**src/rtl/mem_port_arbiter_pkg.sv**
```systemverilog
// Shared definitions for the instruction/data memory port arbiter:
// RV funct3 access sizes, FSM states and default MMIO addresses.
package mem_port_arbiter_pkg;

  localparam logic [2:0] F3_LB  = 3'b000;
  localparam logic [2:0] F3_LH  = 3'b001;
  localparam logic [2:0] F3_LW  = 3'b010;
  localparam logic [2:0] F3_LBU = 3'b100;
  localparam logic [2:0] F3_LHU = 3'b101;
  localparam logic [2:0] F3_SB  = 3'b000;
  localparam logic [2:0] F3_SH  = 3'b001;
  localparam logic [2:0] F3_SW  = 3'b010;

  localparam logic [31:0] DEF_UART_ADDR      = 32'h0000_fff0;
  localparam logic [31:0] DEF_UART_FLAG_ADDR = 32'h0000_fff1;
  localparam logic [31:0] DEF_COUNTER_ADDR   = 32'h0000_fff4;

  typedef enum logic [1:0] {
    ST_IDLE = 2'd0,
    ST_MEM  = 2'd1,
    ST_RESP = 2'd2
  } state_t;

endpackage

```
**src/rtl/mem_port_arbiter_lane_align.sv**
```systemverilog
// Byte-lane steering: store byte enables / lane replication and
// load byte/half extraction with sign or zero extension.
module mem_lane_align
  import mem_port_arbiter_pkg::*;
(
  input  logic [2:0]  st_size,
  input  logic [1:0]  st_off,
  input  logic [31:0] st_wdata,
  output logic [3:0]  st_be,
  output logic [31:0] st_lanes,
  input  logic [2:0]  ld_size,
  input  logic [1:0]  ld_off,
  input  logic [31:0] ld_word,
  output logic [31:0] ld_data
);

  logic [31:0] shifted_s;

  // Store side: enables follow the offset, data is replicated to every lane.
  always_comb begin
    st_be    = 4'h0;
    st_lanes = 32'h0000_0000;
    case (st_size[1:0])
      2'b00: begin
        st_be    = 4'b0001 << st_off;
        st_lanes = {4{st_wdata[7:0]}};
      end
      2'b01: begin
        st_be    = 4'b0011 << st_off;
        st_lanes = {2{st_wdata[15:0]}};
      end
      2'b10: begin
        st_be    = 4'hf;
        st_lanes = st_wdata;
      end
      default: begin
        st_be    = 4'h0;
        st_lanes = 32'h0000_0000;
      end
    endcase
  end

  // Load side: bring the addressed lane down to bit 0, then extend.
  always_comb begin
    shifted_s = ld_word >> {ld_off, 3'b000};
    ld_data   = 32'h0000_0000;
    case (ld_size)
      F3_LB:   ld_data = {{24{shifted_s[7]}}, shifted_s[7:0]};
      F3_LH:   ld_data = {{16{shifted_s[15]}}, shifted_s[15:0]};
      F3_LW:   ld_data = ld_word;
      F3_LBU:  ld_data = {24'h00_0000, shifted_s[7:0]};
      F3_LHU:  ld_data = {16'h0000, shifted_s[15:0]};
      default: ld_data = 32'h0000_0000;
    endcase
  end

endmodule

```
**src/rtl/mem_port_arbiter.sv**
```systemverilog
// Arbitrates instruction-fetch and data ports onto one memory port, decoding
// misaligned/illegal accesses and a small MMIO block (UART, flag, counter).
module mem_port_arbiter
  import mem_port_arbiter_pkg::*;
#(
  parameter logic [31:0] UART_ADDR      = DEF_UART_ADDR,
  parameter logic [31:0] UART_FLAG_ADDR = DEF_UART_FLAG_ADDR,
  parameter logic [31:0] COUNTER_ADDR   = DEF_COUNTER_ADDR
) (
  input  logic        clock,
  input  logic        reset,
  input  logic        if_req,
  input  logic [31:0] if_addr,
  output logic        if_gnt,
  output logic        if_rvalid,
  output logic [31:0] if_rdata,
  output logic        if_err,
  input  logic        d_req,
  input  logic        d_we,
  input  logic [2:0]  d_size,
  input  logic [31:0] d_addr,
  input  logic [31:0] d_wdata,
  output logic        d_gnt,
  output logic        d_rvalid,
  output logic [31:0] d_rdata,
  output logic        d_err,
  output logic        m_req,
  output logic        m_we,
  output logic [31:0] m_addr,
  output logic [3:0]  m_be,
  output logic [31:0] m_wdata,
  input  logic        m_ack,
  input  logic [31:0] m_rdata,
  output logic [8:0]  uart_out
);

  state_t      state_r, state_s;
  logic [31:0] counter_r;
  logic [2:0]  size_r;
  logic [1:0]  addr_lo_r;
  logic        we_r, src_d_r;
  logic        m_req_r, m_we_r;
  logic [31:0] m_addr_r, m_wdata_r;
  logic [3:0]  m_be_r;
  logic        if_rvalid_r, d_rvalid_r, if_err_r, d_err_r;
  logic [31:0] if_rdata_r, d_rdata_r;
  logic [8:0]  uart_out_r;

  logic [31:0] req_addr_s, mmio_data_s, st_lanes_s, ld_data_s;
  logic [2:0]  req_size_s;
  logic [3:0]  st_be_s;
  logic        req_we_s, misalign_s, illegal_s, err_s, mmio_s, uart_strobe_s, acc_s;

  mem_lane_align u_align (
    .st_size  (d_size),
    .st_off   (d_addr[1:0]),
    .st_wdata (d_wdata),
    .st_be    (st_be_s),
    .st_lanes (st_lanes_s),
    .ld_size  (size_r),
    .ld_off   (addr_lo_r),
    .ld_word  (m_rdata),
    .ld_data  (ld_data_s)
  );

  // Request decode: the data port has priority; fetches are always words.
  always_comb begin
    if (d_req) begin
      req_addr_s = d_addr;
      req_size_s = d_size;
      req_we_s   = d_we;
      illegal_s  = d_we ? (d_size[2] || (d_size[1:0] == 2'b11))
                        : ((d_size[1:0] == 2'b11) || (d_size[2:1] == 2'b11));
    end else begin
      req_addr_s = if_addr;
      req_size_s = F3_LW;
      req_we_s   = 1'b0;
      illegal_s  = 1'b0;
    end
    case (req_size_s[1:0])
      2'b01:   misalign_s = req_addr_s[0];
      2'b10:   misalign_s = (req_addr_s[1:0] != 2'b00);
      default: misalign_s = 1'b0;
    endcase
    err_s  = misalign_s || illegal_s;
    mmio_s = d_req && !err_s &&
             ((req_addr_s[31:2] == UART_ADDR[31:2]) ||
              (req_addr_s[31:2] == UART_FLAG_ADDR[31:2]) ||
              (req_addr_s[31:2] == COUNTER_ADDR[31:2]));
    uart_strobe_s = mmio_s && req_we_s && (req_addr_s == UART_ADDR);
    if (mmio_s && !req_we_s && (req_addr_s == UART_FLAG_ADDR) && (req_size_s[1:0] == 2'b00)) begin
      mmio_data_s = 32'h0000_0001;
    end else if (mmio_s && !req_we_s && (req_addr_s == COUNTER_ADDR) && (req_size_s == F3_LW)) begin
      mmio_data_s = counter_r;
    end else begin
      mmio_data_s = 32'h0000_0000;
    end
  end

  // Next state and combinational grants.
  always_comb begin
    state_s = state_r;
    acc_s   = 1'b0;
    if_gnt  = 1'b0;
    d_gnt   = 1'b0;
    if (!reset && (state_r == ST_IDLE) && (d_req || if_req)) begin
      acc_s  = 1'b1;
      d_gnt  = d_req;
      if_gnt = !d_req;
    end else begin
      acc_s = 1'b0;
    end
    case (state_r)
      ST_IDLE: begin
        if (acc_s) begin
          state_s = (err_s || mmio_s) ? ST_RESP : ST_MEM;
        end else begin
          state_s = ST_IDLE;
        end
      end
      ST_MEM: begin
        if (m_ack) begin
          state_s = ST_IDLE;
        end else begin
          state_s = ST_MEM;
        end
      end
      ST_RESP: state_s = ST_IDLE;
      default: state_s = ST_IDLE;
    endcase
  end

  // State, counter, captured request and all registered outputs.
  always_ff @(posedge clock) begin
    if (reset) begin
      state_r     <= ST_IDLE;
      counter_r   <= 32'h0000_0000;
      size_r      <= 3'b000;
      addr_lo_r   <= 2'b00;
      we_r        <= 1'b0;
      src_d_r     <= 1'b0;
      m_req_r     <= 1'b0;
      m_we_r      <= 1'b0;
      m_addr_r    <= 32'h0000_0000;
      m_be_r      <= 4'h0;
      m_wdata_r   <= 32'h0000_0000;
      if_rvalid_r <= 1'b0;
      d_rvalid_r  <= 1'b0;
      if_err_r    <= 1'b0;
      d_err_r     <= 1'b0;
      if_rdata_r  <= 32'h0000_0000;
      d_rdata_r   <= 32'h0000_0000;
      uart_out_r  <= 9'h000;
    end else begin
      state_r     <= state_s;
      counter_r   <= counter_r + 32'd1;
      if_rvalid_r <= 1'b0;
      d_rvalid_r  <= 1'b0;
      uart_out_r  <= 9'h000;
      if (acc_s) begin
        size_r    <= req_size_s;
        addr_lo_r <= req_addr_s[1:0];
        we_r      <= req_we_s;
        src_d_r   <= d_req;
        if (state_s == ST_MEM) begin
          m_req_r   <= 1'b1;
          m_we_r    <= req_we_s;
          m_addr_r  <= {req_addr_s[31:2], 2'b00};
          m_be_r    <= d_req ? st_be_s : 4'hf;
          m_wdata_r <= d_req ? st_lanes_s : 32'h0000_0000;
        end else if (d_req) begin
          d_rvalid_r <= 1'b1;
          d_err_r    <= err_s;
          d_rdata_r  <= mmio_data_s;
          uart_out_r <= uart_strobe_s ? {1'b1, d_wdata[7:0]} : 9'h000;
        end else begin
          // Only a misaligned fetch can take the short response path.
          if_rvalid_r <= 1'b1;
          if_err_r    <= 1'b1;
          if_rdata_r  <= 32'h0000_0000;
        end
      end else if ((state_r == ST_MEM) && m_ack) begin
        m_req_r <= 1'b0;
        if (src_d_r) begin
          d_rvalid_r <= 1'b1;
          d_err_r    <= 1'b0;
          d_rdata_r  <= we_r ? 32'h0000_0000 : ld_data_s;
        end else begin
          if_rvalid_r <= 1'b1;
          if_err_r    <= 1'b0;
          if_rdata_r  <= m_rdata;
        end
      end else begin
        m_req_r <= m_req_r;
      end
    end
  end

  assign m_req     = m_req_r;
  assign m_we      = m_we_r;
  assign m_addr    = m_addr_r;
  assign m_be      = m_be_r;
  assign m_wdata   = m_wdata_r;
  assign if_rvalid = if_rvalid_r;
  assign if_err    = if_err_r;
  assign if_rdata  = if_rdata_r;
  assign d_rvalid  = d_rvalid_r;
  assign d_err     = d_err_r;
  assign d_rdata   = d_rdata_r;
  assign uart_out  = uart_out_r;

endmodule
```
**config.mk**
```make
export PLATFORM = ihp-sg13g2
export DESIGN_NAME = mem_port_arbiter
export DESIGN_NICKNAME = d
export VERILOG_FILES = /design/src/rtl/mem_port_arbiter_pkg.sv /design/src/rtl/mem_port_arbiter_lane_align.sv /design/src/rtl/mem_port_arbiter.sv
export SDC_FILE = /design/constraint.sdc
export NUM_CORES = 1
export LEC_CHECK = 0
export ABC_AREA = 0
export BUFFER_PORTS_ARGS = -buffer_cell sg13g2_buf_2
export CAP_MARGIN = 20
export CORE_ASPECT_RATIO = 1.2
export CORE_UTILIZATION = 40
export DETAILED_ROUTE_END_ITERATION = 10
export MAX_ROUTING_LAYER = Metal4
export SLEW_MARGIN = 20
export SYNTH_ARGS = -nofsm -noshare
export SYNTH_HDL_FRONTEND = slang
export SYNTH_SLANG_ARGS = --single-unit
```
**constraint.sdc**
```tcl
create_clock -name clock -period 2.7 [get_ports clock]
set_clock_uncertainty 0.15 [all_clocks]
set_input_delay 0.27 -clock clock [delete_from_list [all_inputs] [get_ports clock]]
set_output_delay 0.27 -clock clock [all_outputs]
set_load 0.05 [all_outputs]
```
-- Yosys cells after proc, flatten, opt, wreduce, memory -nomap -nowiden
Cells that the tools add are included.
- $add $sub $neg: 1
- equal/unequal tests: 23
- shift-type cells: 3
- muxes and demuxes: 55
- bitwise logic cells: 3
- reduce and logical (&&, ||, !) cells: 35
- operators by type and width (cell ; number):
    $mux 32 ; 15
    $pmux 32 s5 ; 1
    $eq 32x16->1 const B ; 3
    $pmux 32 s3 ; 1
    $eq 30x14->1 const B ; 2
    $add 32x1->32 const B ; 1
    $shr 32x5->16 ; 1
    $mux 1 ; 30
    $logic_and 1x1->1 ; 12
    $pmux 4 s3 ; 1
    $mux 9 ; 1
    $eq 2x1->1 const B ; 4
    $eq 2x2->1 const B ; 4
    $reduce_and 4->1 ; 2
    $eq 3x2->1 const B ; 2
    $eq 3x3->1 const B ; 2
    $logic_not 2->1 ; 3
    $logic_or 1x1->1 ; 6
    $ne 2x2->1 const B ; 3
    $reduce_bool 2->1 ; 3
    $reduce_or 5->1 ; 1
    $logic_not 1->1 ; 4
    $mux 2 ; 2
    $mux 4 ; 1
    other kinds (11) ; 15
- flip-flop bits (word level): 186
- input port bits: 137

-- Depth between registers and ports, before layout
Gate-level depths: netlist of run 1.
- depth in word-level cells: 16
- depth in mapped cells: 12
- mapped depth without buffers: 7

-- Modules after synthesis
A second synthesis of run 1 with hierarchy kept.
- cell total of the unflattened synthesis: 1091
- area, all modules: 18565.9 um^2
- modules (own cells, without submodules) (module ; times used ; cells an instance ; area each (um^2)):
    mem_port_arbiter ; 1 ; 904 ; 16487.2
    mem_lane_align ; 1 ; 187 ; 2078.7

-- Least setup slack after synthesis of run 1
No wires, ideal clock.
- path kind: input -> register
- start point: input port d_addr[0]
- end point: register d_rdata_r[11] (netlist: d_rdata[11])
- library setup time: 0.124 ns
- arrival: 1.362 ns
- setup slack: 1.064 ns
- stages on the path: 9
- buffers on the path: 2
- path through: buf_4 -> o21ai_1 -> and2_1 -> nand3_1 -> or2_1 -> nor4_2 -> buf_8 -> a22oi_1 -> a21oi_1
- word-level cells in the longest chain between the ends: 15
- elaborated cells on any way between the ends: 26
- classes of those cells: eq/ne (4); mux (10); reduce/logical (12)
- ends and longest elaborated chain (what ; RTL line ; source):
    start: declaration ; mem_port_arbiter.sv:21 ; input logic [31:0] d_addr,
    $mux 32 (*) ; mem_port_arbiter.sv:68 ; if (d_req) begin
    parallel branches: the longest is 14 deep, another holds $reduce_bool 2->1 ; - ;
    end signal: assignment ; mem_port_arbiter.sv:174 ; d_rdata_r <= mmio_data_s;
    end signal: assignment ; mem_port_arbiter.sv:187 ; d_rdata_r <= we_r ? 32'h0000_0000 : ld_data_s;
    end: declaration ; mem_port_arbiter.sv:46 ; logic [31:0] if_rdata_r, d_rdata_r;
Every way passes the cells marked *. The select of a mux whose other input is x is not followed.
A chain may end at the register's enable or synchronous reset.

-- Final worst setup path of run 1
- start point: input port d_size[1]
- end point: register m_addr_r[15] (netlist: m_addr[15])
- word-level cells in the longest chain between the ends: 14
- elaborated cells on any way between the ends: 20
- classes of those cells: eq/ne (5); mux (7); reduce/logical (8)
- ends and longest elaborated chain (what ; RTL line ; source):
    start: declaration ; mem_port_arbiter.sv:20 ; input logic [2:0] d_size,
    $eq 2x2->1 (on tied branches) ; mem_port_arbiter.sv:72, mem_port_arbiter.sv:73 ;
    $logic_or 1x1->1 (on tied branches) ; mem_port_arbiter.sv:73, mem_port_arbiter.sv:72 ;
    $mux 1 ; mem_port_arbiter.sv:72 ; illegal_s = d_we ? (d_size[2] || (d_size[1:0] == 2'b11))
    $mux 1 ; mem_port_arbiter.sv:68 ;
    $logic_or 1x1->1 (*) ; mem_port_arbiter.sv:85 ; err_s = misalign_s || illegal_s;
    $logic_not 1->1 ; mem_port_arbiter.sv:86 ; mmio_s = d_req && !err_s &&
    $logic_and 1x1->1 (2 in a row) ; mem_port_arbiter.sv:86 ;
    $logic_or 1x1->1 (*) ; mem_port_arbiter.sv:116 ; state_s = (err_s || mmio_s) ? ST_RESP : ST_MEM;
    $mux 2 (*) ; mem_port_arbiter.sv:116 ;
    $mux 2 (*) ; mem_port_arbiter.sv:115 ; if (acc_s) begin
    $pmux 2 s2 (*) ; mem_port_arbiter.sv:113 ; case (state_r)
    $eq 2x1->1 (*) ; mem_port_arbiter.sv:165 ; if (state_s == ST_MEM) begin
    $reduce_and 2->1 (no line) (*) ; - ;
    end signal: assignment ; mem_port_arbiter.sv:168 ; m_addr_r <= {req_addr_s[31:2], 2'b00};
    end: declaration ; mem_port_arbiter.sv:43 ; logic [31:0] m_addr_r, m_wdata_r;
Mark *: on every way between the ends. The rest lies on a longest branch, timed or not.

==> key figures, run 1 <==
STA
  • Min Tclk post-route: around 2.3 ns
  • Worst slew pin tran: 0.399 ns
  • Final Setup Violations: 0
  • Hold Vio Cnt, Final: 0
  • Slew Limit Fails: 0
  • Hold Slack: 0.0198 ns
  • Setup TNS: 0 ns
  • Max_slew headroom: 84.1%
  • RSZ-0062 raised after global routing: no
  • Max Clock Freq: about 440 MHz
  • Max-fanout violation count: 1
  • Final Cycle Share: 83.3%

Hold path
  • Worst min path class: in2reg

Pwr
  • Sequential share of power: a little over half
  • Switching power: 0.00151 W
  • Net Sw Frac: 20.2%
  • Clock power frac: 35.5%
  • Pint: approximately 0.0060 W
  • Comb power frac: a little under an eighth
  • Pwr/cell area: 316 nW/um^2
  • Peak supply drop: 6.61 mV
  • Pleak: 1360 nW

Detailed routing
  • Final WL: 45.4 mm
  • Final ANT Viol Nets: 0
  • Routed vias: 9093
  • Vias per inst: roughly 5.6
  • Routed len/inst: 27.9 um
  • DRC: 0
  • Drt first pass iters: 4
  • Initial DRC count: roughly 500

Outcome
  • Outcome: complete, but fails checks
  • Violations in the final reports: max-fanout violations

Placement
  • Placer Congestion: 0.693
  • Final HPWL DP: 36.7 mm
  • DP Area: 21400 sq um
  • Buffers added on ports: between 200 and 300

Floorplan
  • Die X: 227 um
  • # Taps: 0
  • IO Pins: 286
  • Starting density of the core: 40.7%
  • Chip height: 265 um
  • Die footprint: between 60000 and 70000 sq um
  • Core Area: 43300 sq um
  • Site row count: 60

Critical path
  • CP Data Required Time: 2.79 ns
  • Worst setup SP type: input port
  • Crit path kind: in2reg
  • Worst EP arrival: approximately 2.3 ns
  • CP Max Fanout: 8
  • CP endpoint kind: flip-flop

Final layout
  • Commonest cells after routing, fill and taps aside: buf_2, dfrbpq_1, tiehi, nor2_1, buf_1
  • Final Cell Area: roughly 24000 sq um
  • Fill count: 2443
  • Nets: 1759
  • Commonest non-fill, non-tap cell in the layout: buf_2
  • Share of layout cells above drive strength 1: 21.2%
  • Finished Core Util: 54.8%
  • Synth-to-layout area growth: 34.8%
  • Antenna Cells: 0

Logic synthesis
  • Post-Syn Instances: 1032
  • Mux cell area share after synthesis: 5.23%
  • Distinct cells, synth: 35
  • Sequential share of the synthesized area: 51.7%
  • XOR/XNOR Fraction of Synth Area: 2.47%
  • Yosys warns: 1
  • Post-synthesis simple-gate area fraction: about a fifth
  • Synth Register Bits: approximately 190
  • Post-Syn Area: 17600 sq um
  • Mapped Avg Cell Area: 17.1 sq um
  • Largest family of logic cells by synthesized area: simple AND/OR/NAND/NOR gates
  • Post-synthesis compound-gate area fraction: 14.9%

Global routing
  • Antenna violations before repair: 0
  • Gr usage total: roughly 14%
  • Gr ovfl total: 0
  • First-pass GRT wire length: 67.0 mm
  • Vias in the first global route: slightly above 9k
  • Largest net degree at the start of global routing: 17

Clock network
  • CTS H-tree lvls: 5
  • Clock sink total: 186
  • Number of buffers created by CTS: a little under 50
  • Root Buffer: buf_8
  • CTS tree: built
  • Worst-Skew Late Latency: between 0.3 and 0.4 ns
  • Worst-path clk slew: 0.03 ns
  • Post-CTS Setup Repair Bufs: 0
  • Worst-case clock buffer depth: 3

Run
  • Max-cap viol count: 0
-- what timing repair did --
action / 4_1_cts / 5_1_grt
endpoints found under the hold margin: 58 / 2
hold buffers: 45 / 2
gates resized for setup: 0 / 0
-- cell type report --
cell class	instances	area (sq um)	share of cell area [%]
sequential	186	9110	38.4
multi-input combinational	738	7490	31.5
timing repair buffer	434	4120	17.3
clock buffer	49	1500	6.33
tie	188	1360	5.74
inverter	25	136	0.573
clock inverter	6	32.7	0.137
-- sequential cells by signal (all words and copies together), names as in the netlist, 2 cells and up --
signal / flops
m_be: 4
state_r: 2
m_wdata: 32
addr_lo_r: 2
d_rdata: 32
uart_out: 9
m_addr: 30
size_r: 3
counter_r: 32
if_rdata: 32
-- metrics by stage --
stage	worst slack, ns	instances	power (W)
after floorplan	1.06	1218	0.00453
after global placement	0.543	1524	0.00482
after detailed placement	0.481	1524	0.00483
after CTS	0.468	1624	0.00753
after global routing	0.286	1626	0.00774
final	0.450	1626	0.00751
-- worst max-delay path: stages --
cell	delay, ns
dlygate4sd3_1	0.37
buf_2	0.09
buf_1	0.13
o21ai_1	0.15
nand2_1	0.11
a22oi_1	0.10
nand2b_1	0.20
nor2_1	0.38
buf_1	0.23
buf_2	0.16
nor2_1	0.05
nor3_1	0.11
-- final timing paths --
kind | start | endpoint | slack (ns) | depth (start not counted)
hold reg to reg | m_wdata[3]$_SDFFE_PP0P_ | m_wdata[3]$_SDFFE_PP0P_ | 0.14 | 2
setup reg to reg | state_r[0]$_SDFF_PP0_ | m_addr[15]$_SDFFE_PP0P_ | 0.68 | 8
hold / removal | m_rdata[17] | d_rdata[17]$_SDFFE_PP0P_ | 0.02 | 3
setup / recovery | d_size[1] | m_addr[15]$_SDFFE_PP0P_ | 0.45 | 12
-- cells in the mapped netlist, drive strengths merged --
master  number  area [sq um]
tiehi        1          7.26
a21oi       95           867
o21ai       56           508
nor2b       31           281
nand4        7          76.2
nand2       38           279
a221oi      10           145
mux4         8           305
and2        47           426
dfrbpq     186          9110
nor3        62           591
and3         4          50.8
nand3b       2          25.4
nand2b      25           227
a22oi       50           542
and4         1          14.5
mux2        34           617
nor2       147          1070
a21o        44           559
tielo        1          7.26
xor2        12           174
nor4        13           152
inv         25           136
buf         81           865
or2          7          63.5
nand3       27           245
xnor2       18           261
-- power by group through the flow --
| stage | Clock (W) | Sequential (W) | Combinational, W |
|---|---|---|---|
| after global placement | 0 | 0.00398 | 0.000846 |
| final | 0.00266 | 0.00394 | 0.000900 |
| after global routing | 0.00281 | 0.00395 | 0.000974 |
| after CTS | 0.00269 | 0.00394 | 0.000895 |
| after floorplan | 0 | 0.00414 | 0.000392 |
| after detailed placement | 0 | 0.00398 | 0.000850 |
-- logic make-up after synthesis --
group	Yosys count
buffers and inverters	106
multiplexers	42
other	2
XOR/XNOR	30
flip-flops	186
AND/OR/NAND/NOR	411
AO/OA/AOI/OAI	255
-- per-layer routing --
layer | wire (um) | GRT usage [%] | up-vias | share of wire (%)
Metal1 | - | - | 4745 | -
Metal2 | 24000 | 24.1 | 4170 | 53
Metal3 | 19900 | 15.5 | 178 | 44
Metal4 | 1530 | 0.705 | 0 | 3.4
Metal5 | 0 | - | - | 0
Power figures use the tool's default switching activity.
==> inputs of run 2 (changes only) <==
Settings changed: PLACE_DENSITY set to 0.66.
Clock period 2.7 ns to 2 ns, I/O delays scaled along.
==> key figures, run 2 (synthesized netlist as in run 1, its figures left out) <==
Detailed routing
  • WL Metal2: around 25 mm
  • Initial DRC count: 514
  • Drt first pass iters: 5
  • Vias per inst: 5.53
  • Metal3 wire len: around 21 mm
  • DRC: 0
  • Routed len/inst: 27.9 um
  • Final WL: around 48 mm
  • Final ANT Viol Nets: 0
  • Routed vias: between 9k and 10k
  • Routed Metal4 length: 2.33 mm

Global routing
  • First-pass GRT wire length: just over 70 mm
  • Largest net degree at the start of global routing: 17
  • Gr usage total: 14.5%
  • Vias in the first global route: 9903
  • Gr ovfl total: 0
  • Antenna violations before repair: 0

Critical path
  • Worst EP arrival: 1.99 ns
  • Top delay family on crit path: buffers and inverters
  • Stages on the worst setup path: 12
  • Slowest-stage cell, CP: dlygate4sd3_1
  • Worst setup SP type: input port
  • Crit path kind: in2reg
  • CP Data Required Time: 2.10 ns
  • Cell repeated most along the worst path: buf_1
  • Crit path cell chain: dlygate4sd3_1 -> buf_2 -> or2_1 -> nor4_1 -> a22oi_1 -> buf_1 -> buf_1 -> nor4_2 -> buf_8 -> buf_1 -> a22oi_1 -> a21oi_1
  • CP endpoint kind: flip-flop
  • Max incr delay on CP: around 0.37 ns
  • Worst r2r path cells: 8
  • Crit path buffers/inverters: 6
  • CP Max Fanout: 8

Floorplan
  • Core Area: 43300 sq um
  • Die X: approximately 230 um
  • Die footprint: 60000 sq um
  • IO Pins: 286
  • Starting density of the core: 40.7%
  • # Taps: 0
  • Site row count: 60
  • Chip height: 265 um

STA
  • Hold Vio Cnt, Final: 0
  • Final Cycle Share: around 95%
  • Max-fanout violation count: 1
  • Final Setup Violations: 0
  • RSZ-0062 raised after global routing: no
  • Slew Limit Fails: 0
  • Max Clock Freq: 527 MHz
  • Worst slew pin tran: ~0.38 ns
  • Min Tclk post-route: 1.90 ns
  • Max_slew headroom: 84.8%

Final layout
  • Share of layout cells above drive strength 1: 21.3%
  • Area of the multi-input gates: 7500 sq um
  • Commonest cells after routing, fill and taps aside: buf_2, dfrbpq_1, tiehi, nor2_1, dlygate4sd3_1
  • Final cell count without fillers: 1731
  • Synth-to-layout area growth: 44.2%
  • Commonest non-fill, non-tap cell in the layout: buf_2
  • Fill count: between 2k and 2.5k
  • FF+latch area: 9110 sq um
  • Antenna Cells: 0
  • Nets: around 1.9k

Clock network
  • Root Buffer: buf_8
  • CTS H-tree lvls: 5
  • Number of buffers created by CTS: a little under 50
  • Clock sink total: approximately 190
  • Worst-path clk slew: 0.03 ns
  • Worst-Skew Late Latency: 0.38 ns
  • Worst-case clock buffer depth: 3
  • CTS tree: built

Pwr
  • Comb power frac: 13.3%
  • Clock power frac: 34.9%
  • Pwr/cell area: 404 nW/um^2
  • Sequential share of power: between 50% and 60%
  • Pint: 0.00821 W
  • Peak supply drop: 6.06 mV
  • Power Total: 0.0103 W
  • Switching power: 0.00206 W
  • Pleak: 1310 nW
  • Net Sw Frac: about a fifth

Hold path
  • Worst min path class: in2reg
  • Hold depth: 4

Placement
  • Buffers added on ports: between 200 and 300
  • Placer Congestion: ~0.70
  • # placed instances: 1544
  • Final HPWL DP: 37.0 mm

Outcome
  • Outcome: complete, but fails checks
  • Violations in the final reports: max-fanout violations

Run
  • Max-cap viol count: 0
[run 2: final timing paths]
path,from,endpoint,slack [ns]
max reg2reg,counter_r[3]$_SDFF_PP0_,counter_r[31]$_SDFF_PP0_,0.21
min,d_addr[0],m_be[0]$_SDFFE_PP0P_,0.03
max,d_addr[22],d_rdata[10]$_SDFFE_PP0P_,0.10
min reg2reg,m_wdata[24]$_SDFFE_PP0P_,m_wdata[24]$_SDFFE_PP0P_,0.15
[run 2: metal layers]
| layer | vias to the layer above | track usage [%] | share of wire (%) |
|---|---|---|---|
| Metal1 | 4943 | - | - |
| Metal2 | 4322 | 26.5 | 53 |
| Metal3 | 313 | 16.0 | 43 |
| Metal4 | 0 | 0.492 | 4.8 |
| Metal5 | - | - | 0 |
[run 2: through the flow]
stage	utilization, %	setup WS [ns]	hold slack, ns	TNS [ns]	area [sq um]
floorplan	-	0.434	0.136	0	19000
global placement	50.1	0.0358	0.142	0	21700
detailed placement	50.1	-0.0368	0.143	-0.136	21700
CTS	58.5	0.0515	0.00424	0	25400
global route	58.6	0.00315	0.0257	0	25400
finish	58.6	0.103	0.0329	0	25400
[run 2: tightest hold or removal path, stage by stage]
cell and delay, ns:
buf_2 0.09, nor3_1 0.06, nor3_1 0.11, nor3_1 0.06
[run 2: cell type report]
cell class / count / area share [%]
Inverter: 25 / 0.536
Multi-Input combinational cell: 738 / 29.5
Sequential cell: 186 / 35.9
Timing Repair Buffer: 539 / 22.6
Clock inverter: 6 / 0.129
Clock buffer: 49 / 5.92
Tie cell: 188 / 5.37
[run 2: power groups by stage]
stage	Combinational, W	Clock, W	Sequential (W)
2_1_floorplan	0.000529	0	0.00559
3_3_place_gp	0.00116	0	0.00537
3_5_place_dp	0.00117	0	0.00537
4_1_cts	0.00135	0.00362	0.00532
5_1_grt	0.00147	0.00379	0.00534
6_report	0.00136	0.00358	0.00532
[run 2: what timing repair did]
action                                 CTS  global route
gates resized for setup                  0             8
hold buffers                           130             0
setup endpoints to repair                0            60
setup buffers                            0             2
endpoints found under the hold margin  126             0
==> inputs of run 3 (changes only) <==
Settings changed: SYNTH_HIERARCHICAL set to 1.
==> key figures, run 3 <==
Logic synthesis
  • Top cell type's share of synthesized area: 49.1%
  • Mapped Avg Cell Area: 17.0 sq um
  • Post-Syn Area: ~19000 sq um
  • Synth Flop Type: dfrbpq_1
  • Post-Syn Instances: around 1.1k
  • Distinct cells, synth: 43
  • Top-count cell post-synth: dfrbpq_1
  • Post-synth top cells: dfrbpq_1, nor2_1, nand2_1
  • Yosys top cell by area: dfrbpq_1
  • Synth area leaders: dfrbpq_1, nor2_1, a21o_1
  • Sequential share of the synthesized area: 49.1%
  • Synth Register Bits: 186
  • Yosys warns: 4

Final layout
  • Final Cell Area: 26400 sq um
  • Commonest cells after routing, fill and taps aside: buf_2, dfrbpq_1, tiehi, nor2_1, dlygate4sd3_1
  • Share of layout cells above drive strength 1: between 20% and 30%
  • Synth-to-layout area growth: 42.2%
  • Final cell count without fillers: 1800
  • Finished Core Util: 57.4%
  • Antenna Cells: 0
  • Nets: just under 2k
  • Commonest non-fill, non-tap cell in the layout: buf_2

Pwr
  • Power Total: 0.0103 W
  • Peak supply drop: 11.5 mV
  • Pleak: 1420 nW
  • Net Sw Frac: approximately a fifth
  • Switching power: 0.00206 W
  • Comb power frac: 13.7%
  • Pint: 0.00822 W
  • Sequential share of power: 51.6%
  • Pwr/cell area: 389 nW/um^2
  • Clock power frac: 34.7%

Global routing
  • Antenna violations before repair: 0
  • Vias in the first global route: 10.3k
  • Gr ovfl total: 0
  • Gr usage total: between 10 and 15%
  • First-pass GRT wire length: approximately 73 mm
  • Largest net degree at the start of global routing: 17

Outcome
  • Outcome: complete, but fails checks
  • Violations in the final reports: max-fanout violations

Clock network
  • Worst-case clock buffer depth: 3
  • Root Buffer: buf_8
  • Worst-path clk slew: 0.03 ns
  • Worst-Skew Late Latency: 0.37 ns
  • CTS tree: built
  • Number of buffers created by CTS: 49
  • Clock sink total: 186
  • CTS H-tree lvls: 5

Critical path
  • Max incr delay on CP: 0.39 ns
  • CP Data Required Time: 2.09 ns
  • Slowest-stage cell, CP: dlygate4sd3_1
  • CP Max Fanout: 6
  • Worst setup SP type: input port
  • CP endpoint kind: flip-flop
  • Crit path cell chain: dlygate4sd3_1 -> buf_2 -> inv_1 -> nor4_2 -> a22oi_1 -> nor4_2 -> nor2_2 -> buf_8 -> buf_2 -> and3_1 -> dlygate4sd3_1 -> nor3_2
  • Crit path kind: in2reg
  • Worst EP arrival: slightly above 2 ns

Floorplan
  • # Taps: 0
  • Core Area: 46000 sq um
  • Die footprint: 62800 sq um
  • Chip height: 271 um
  • IO Pins: 286
  • Site row count: 62
  • Starting density of the core: between 40% and 50%
  • Die X: 232 um

STA
  • Final Cycle Share: 98.7%
  • Min Tclk post-route: 1.97 ns
  • Hold Slack: 0.0636 ns
  • Hold Vio Cnt, Final: 0
  • Max_slew headroom: between 80% and 90%
  • Max Clock Freq: around 510 MHz
  • Slew Limit Fails: 0
  • Max-fanout violation count: 1
  • Worst slew pin tran: 0.319 ns
  • Final Setup Violations: 0
  • RSZ-0062 raised after global routing: yes

Placement
  • # placed instances: 1602
  • Buffers added on ports: 283
  • Placer Congestion: 0.713
  • DP Area: 22600 sq um
  • Final HPWL DP: 37.0 mm

Detailed routing
  • Final WL: 48.8 mm
  • Drt first pass iters: 5
  • DRC: 0
  • Final ANT Viol Nets: 0
  • Routed len/inst: about 27 um
  • Vias per inst: about 5.5
  • Initial DRC count: a little over 700
  • Routed vias: 9891

Run
  • Max-cap viol count: 0

Hold path
  • Worst min path class: in2reg
[run 3: changes by cell type after synthesis, sizes merged, moves of 17 or more]
| cell | change |
|---|---|
| a21oi | -60 |
| nand2 | +39 |
| inv | +30 |
| a22oi | -27 |
| nor3 | +27 |
| a221oi | +23 |
| a21o | +17 |
[run 3: stage by stage]
step | setup slack [ns] | setup TNS, ns
floorplan | 0.405 | 0
global placement | 0.0418 | 0
detailed placement | 0.0161 | 0
CTS | 0.0147 | 0
global route | -0.0105 | -0.0105
finish | 0.0256 | 0
[run 3: timing repair]
item,4_1_cts,5_1_grt
setup endpoints to repair,0,4
resized for setup,0,8
endpoints found under the hold margin,113,2
setup buffers,0,7
hold buffers,135,2
[run 3: path summary, 6_finish.rpt]
path,cells after the start,from,to,slack (ns)
min,6,if_addr[3],d_rdata[0]$_SDFFE_PP0P_,0.06
min reg2reg,2,m_wdata[5]$_SDFFE_PP0P_,m_wdata[5]$_SDFFE_PP0P_,0.13
max reg2reg,7,counter_r[1]$_SDFF_PP0_,counter_r[31]$_SDFF_PP0_,0.24
max,12,d_addr[12],m_addr[9]$_SDFFE_PP0P_,0.03
[run 3: area by class of cell]
type | count | area, sq um
multi-input combinational | 764 | 8050
tie | 188 | 1360
inverter | 55 | 303
fill | 2435 | 19600
timing repair buffer | 552 | 6040
clock buffer | 49 | 1500
clock inverter | 6 | 32.7
sequential | 186 | 9110
[run 3: logic make-up after synthesis]
kind of cell | share of synthesized area [%]
compound gates | 13.0
xor+xnor | 2.27
buf+inv | 7.67
flops | 49.1
mux | 4.43
other cells | 0.0782
simple gates | 23.5
[run 3: worst max-delay path, delay by kind of cell]
family	cells	cell delay (ns)
AND/OR/NAND/NOR	5	0.65
AO/OA/AOI/OAI	1	0.15
buffers and inverters	6	1.07
[run 3: metal layers]
| metal | wire (um) | vias to the layer above | global-route usage, % | share of wire, % |
|---|---|---|---|---|
| Metal1 | - | 5123 | - | - |
| Metal2 | 26300 | 4476 | 26.5 | 54 |
| Metal3 | 20300 | 292 | 15.0 | 41 |
| Metal4 | 2220 | 0 | 0.512 | 4.5 |
| Metal5 | 0 | - | - | 0 |
[run 3: power groups by stage]
| stage | Clock, W | Combinational, W | Sequential [W] |
|---|---|---|---|
| CTS | 0.00361 | 0.00138 | 0.00531 |
| global placement | 0 | 0.00119 | 0.00535 |
| detailed placement | 0 | 0.00120 | 0.00535 |
| global route | 0.00379 | 0.00152 | 0.00532 |
| floorplan | 0 | 0.000554 | 0.00555 |
| finish | 0.00356 | 0.00141 | 0.00530 |
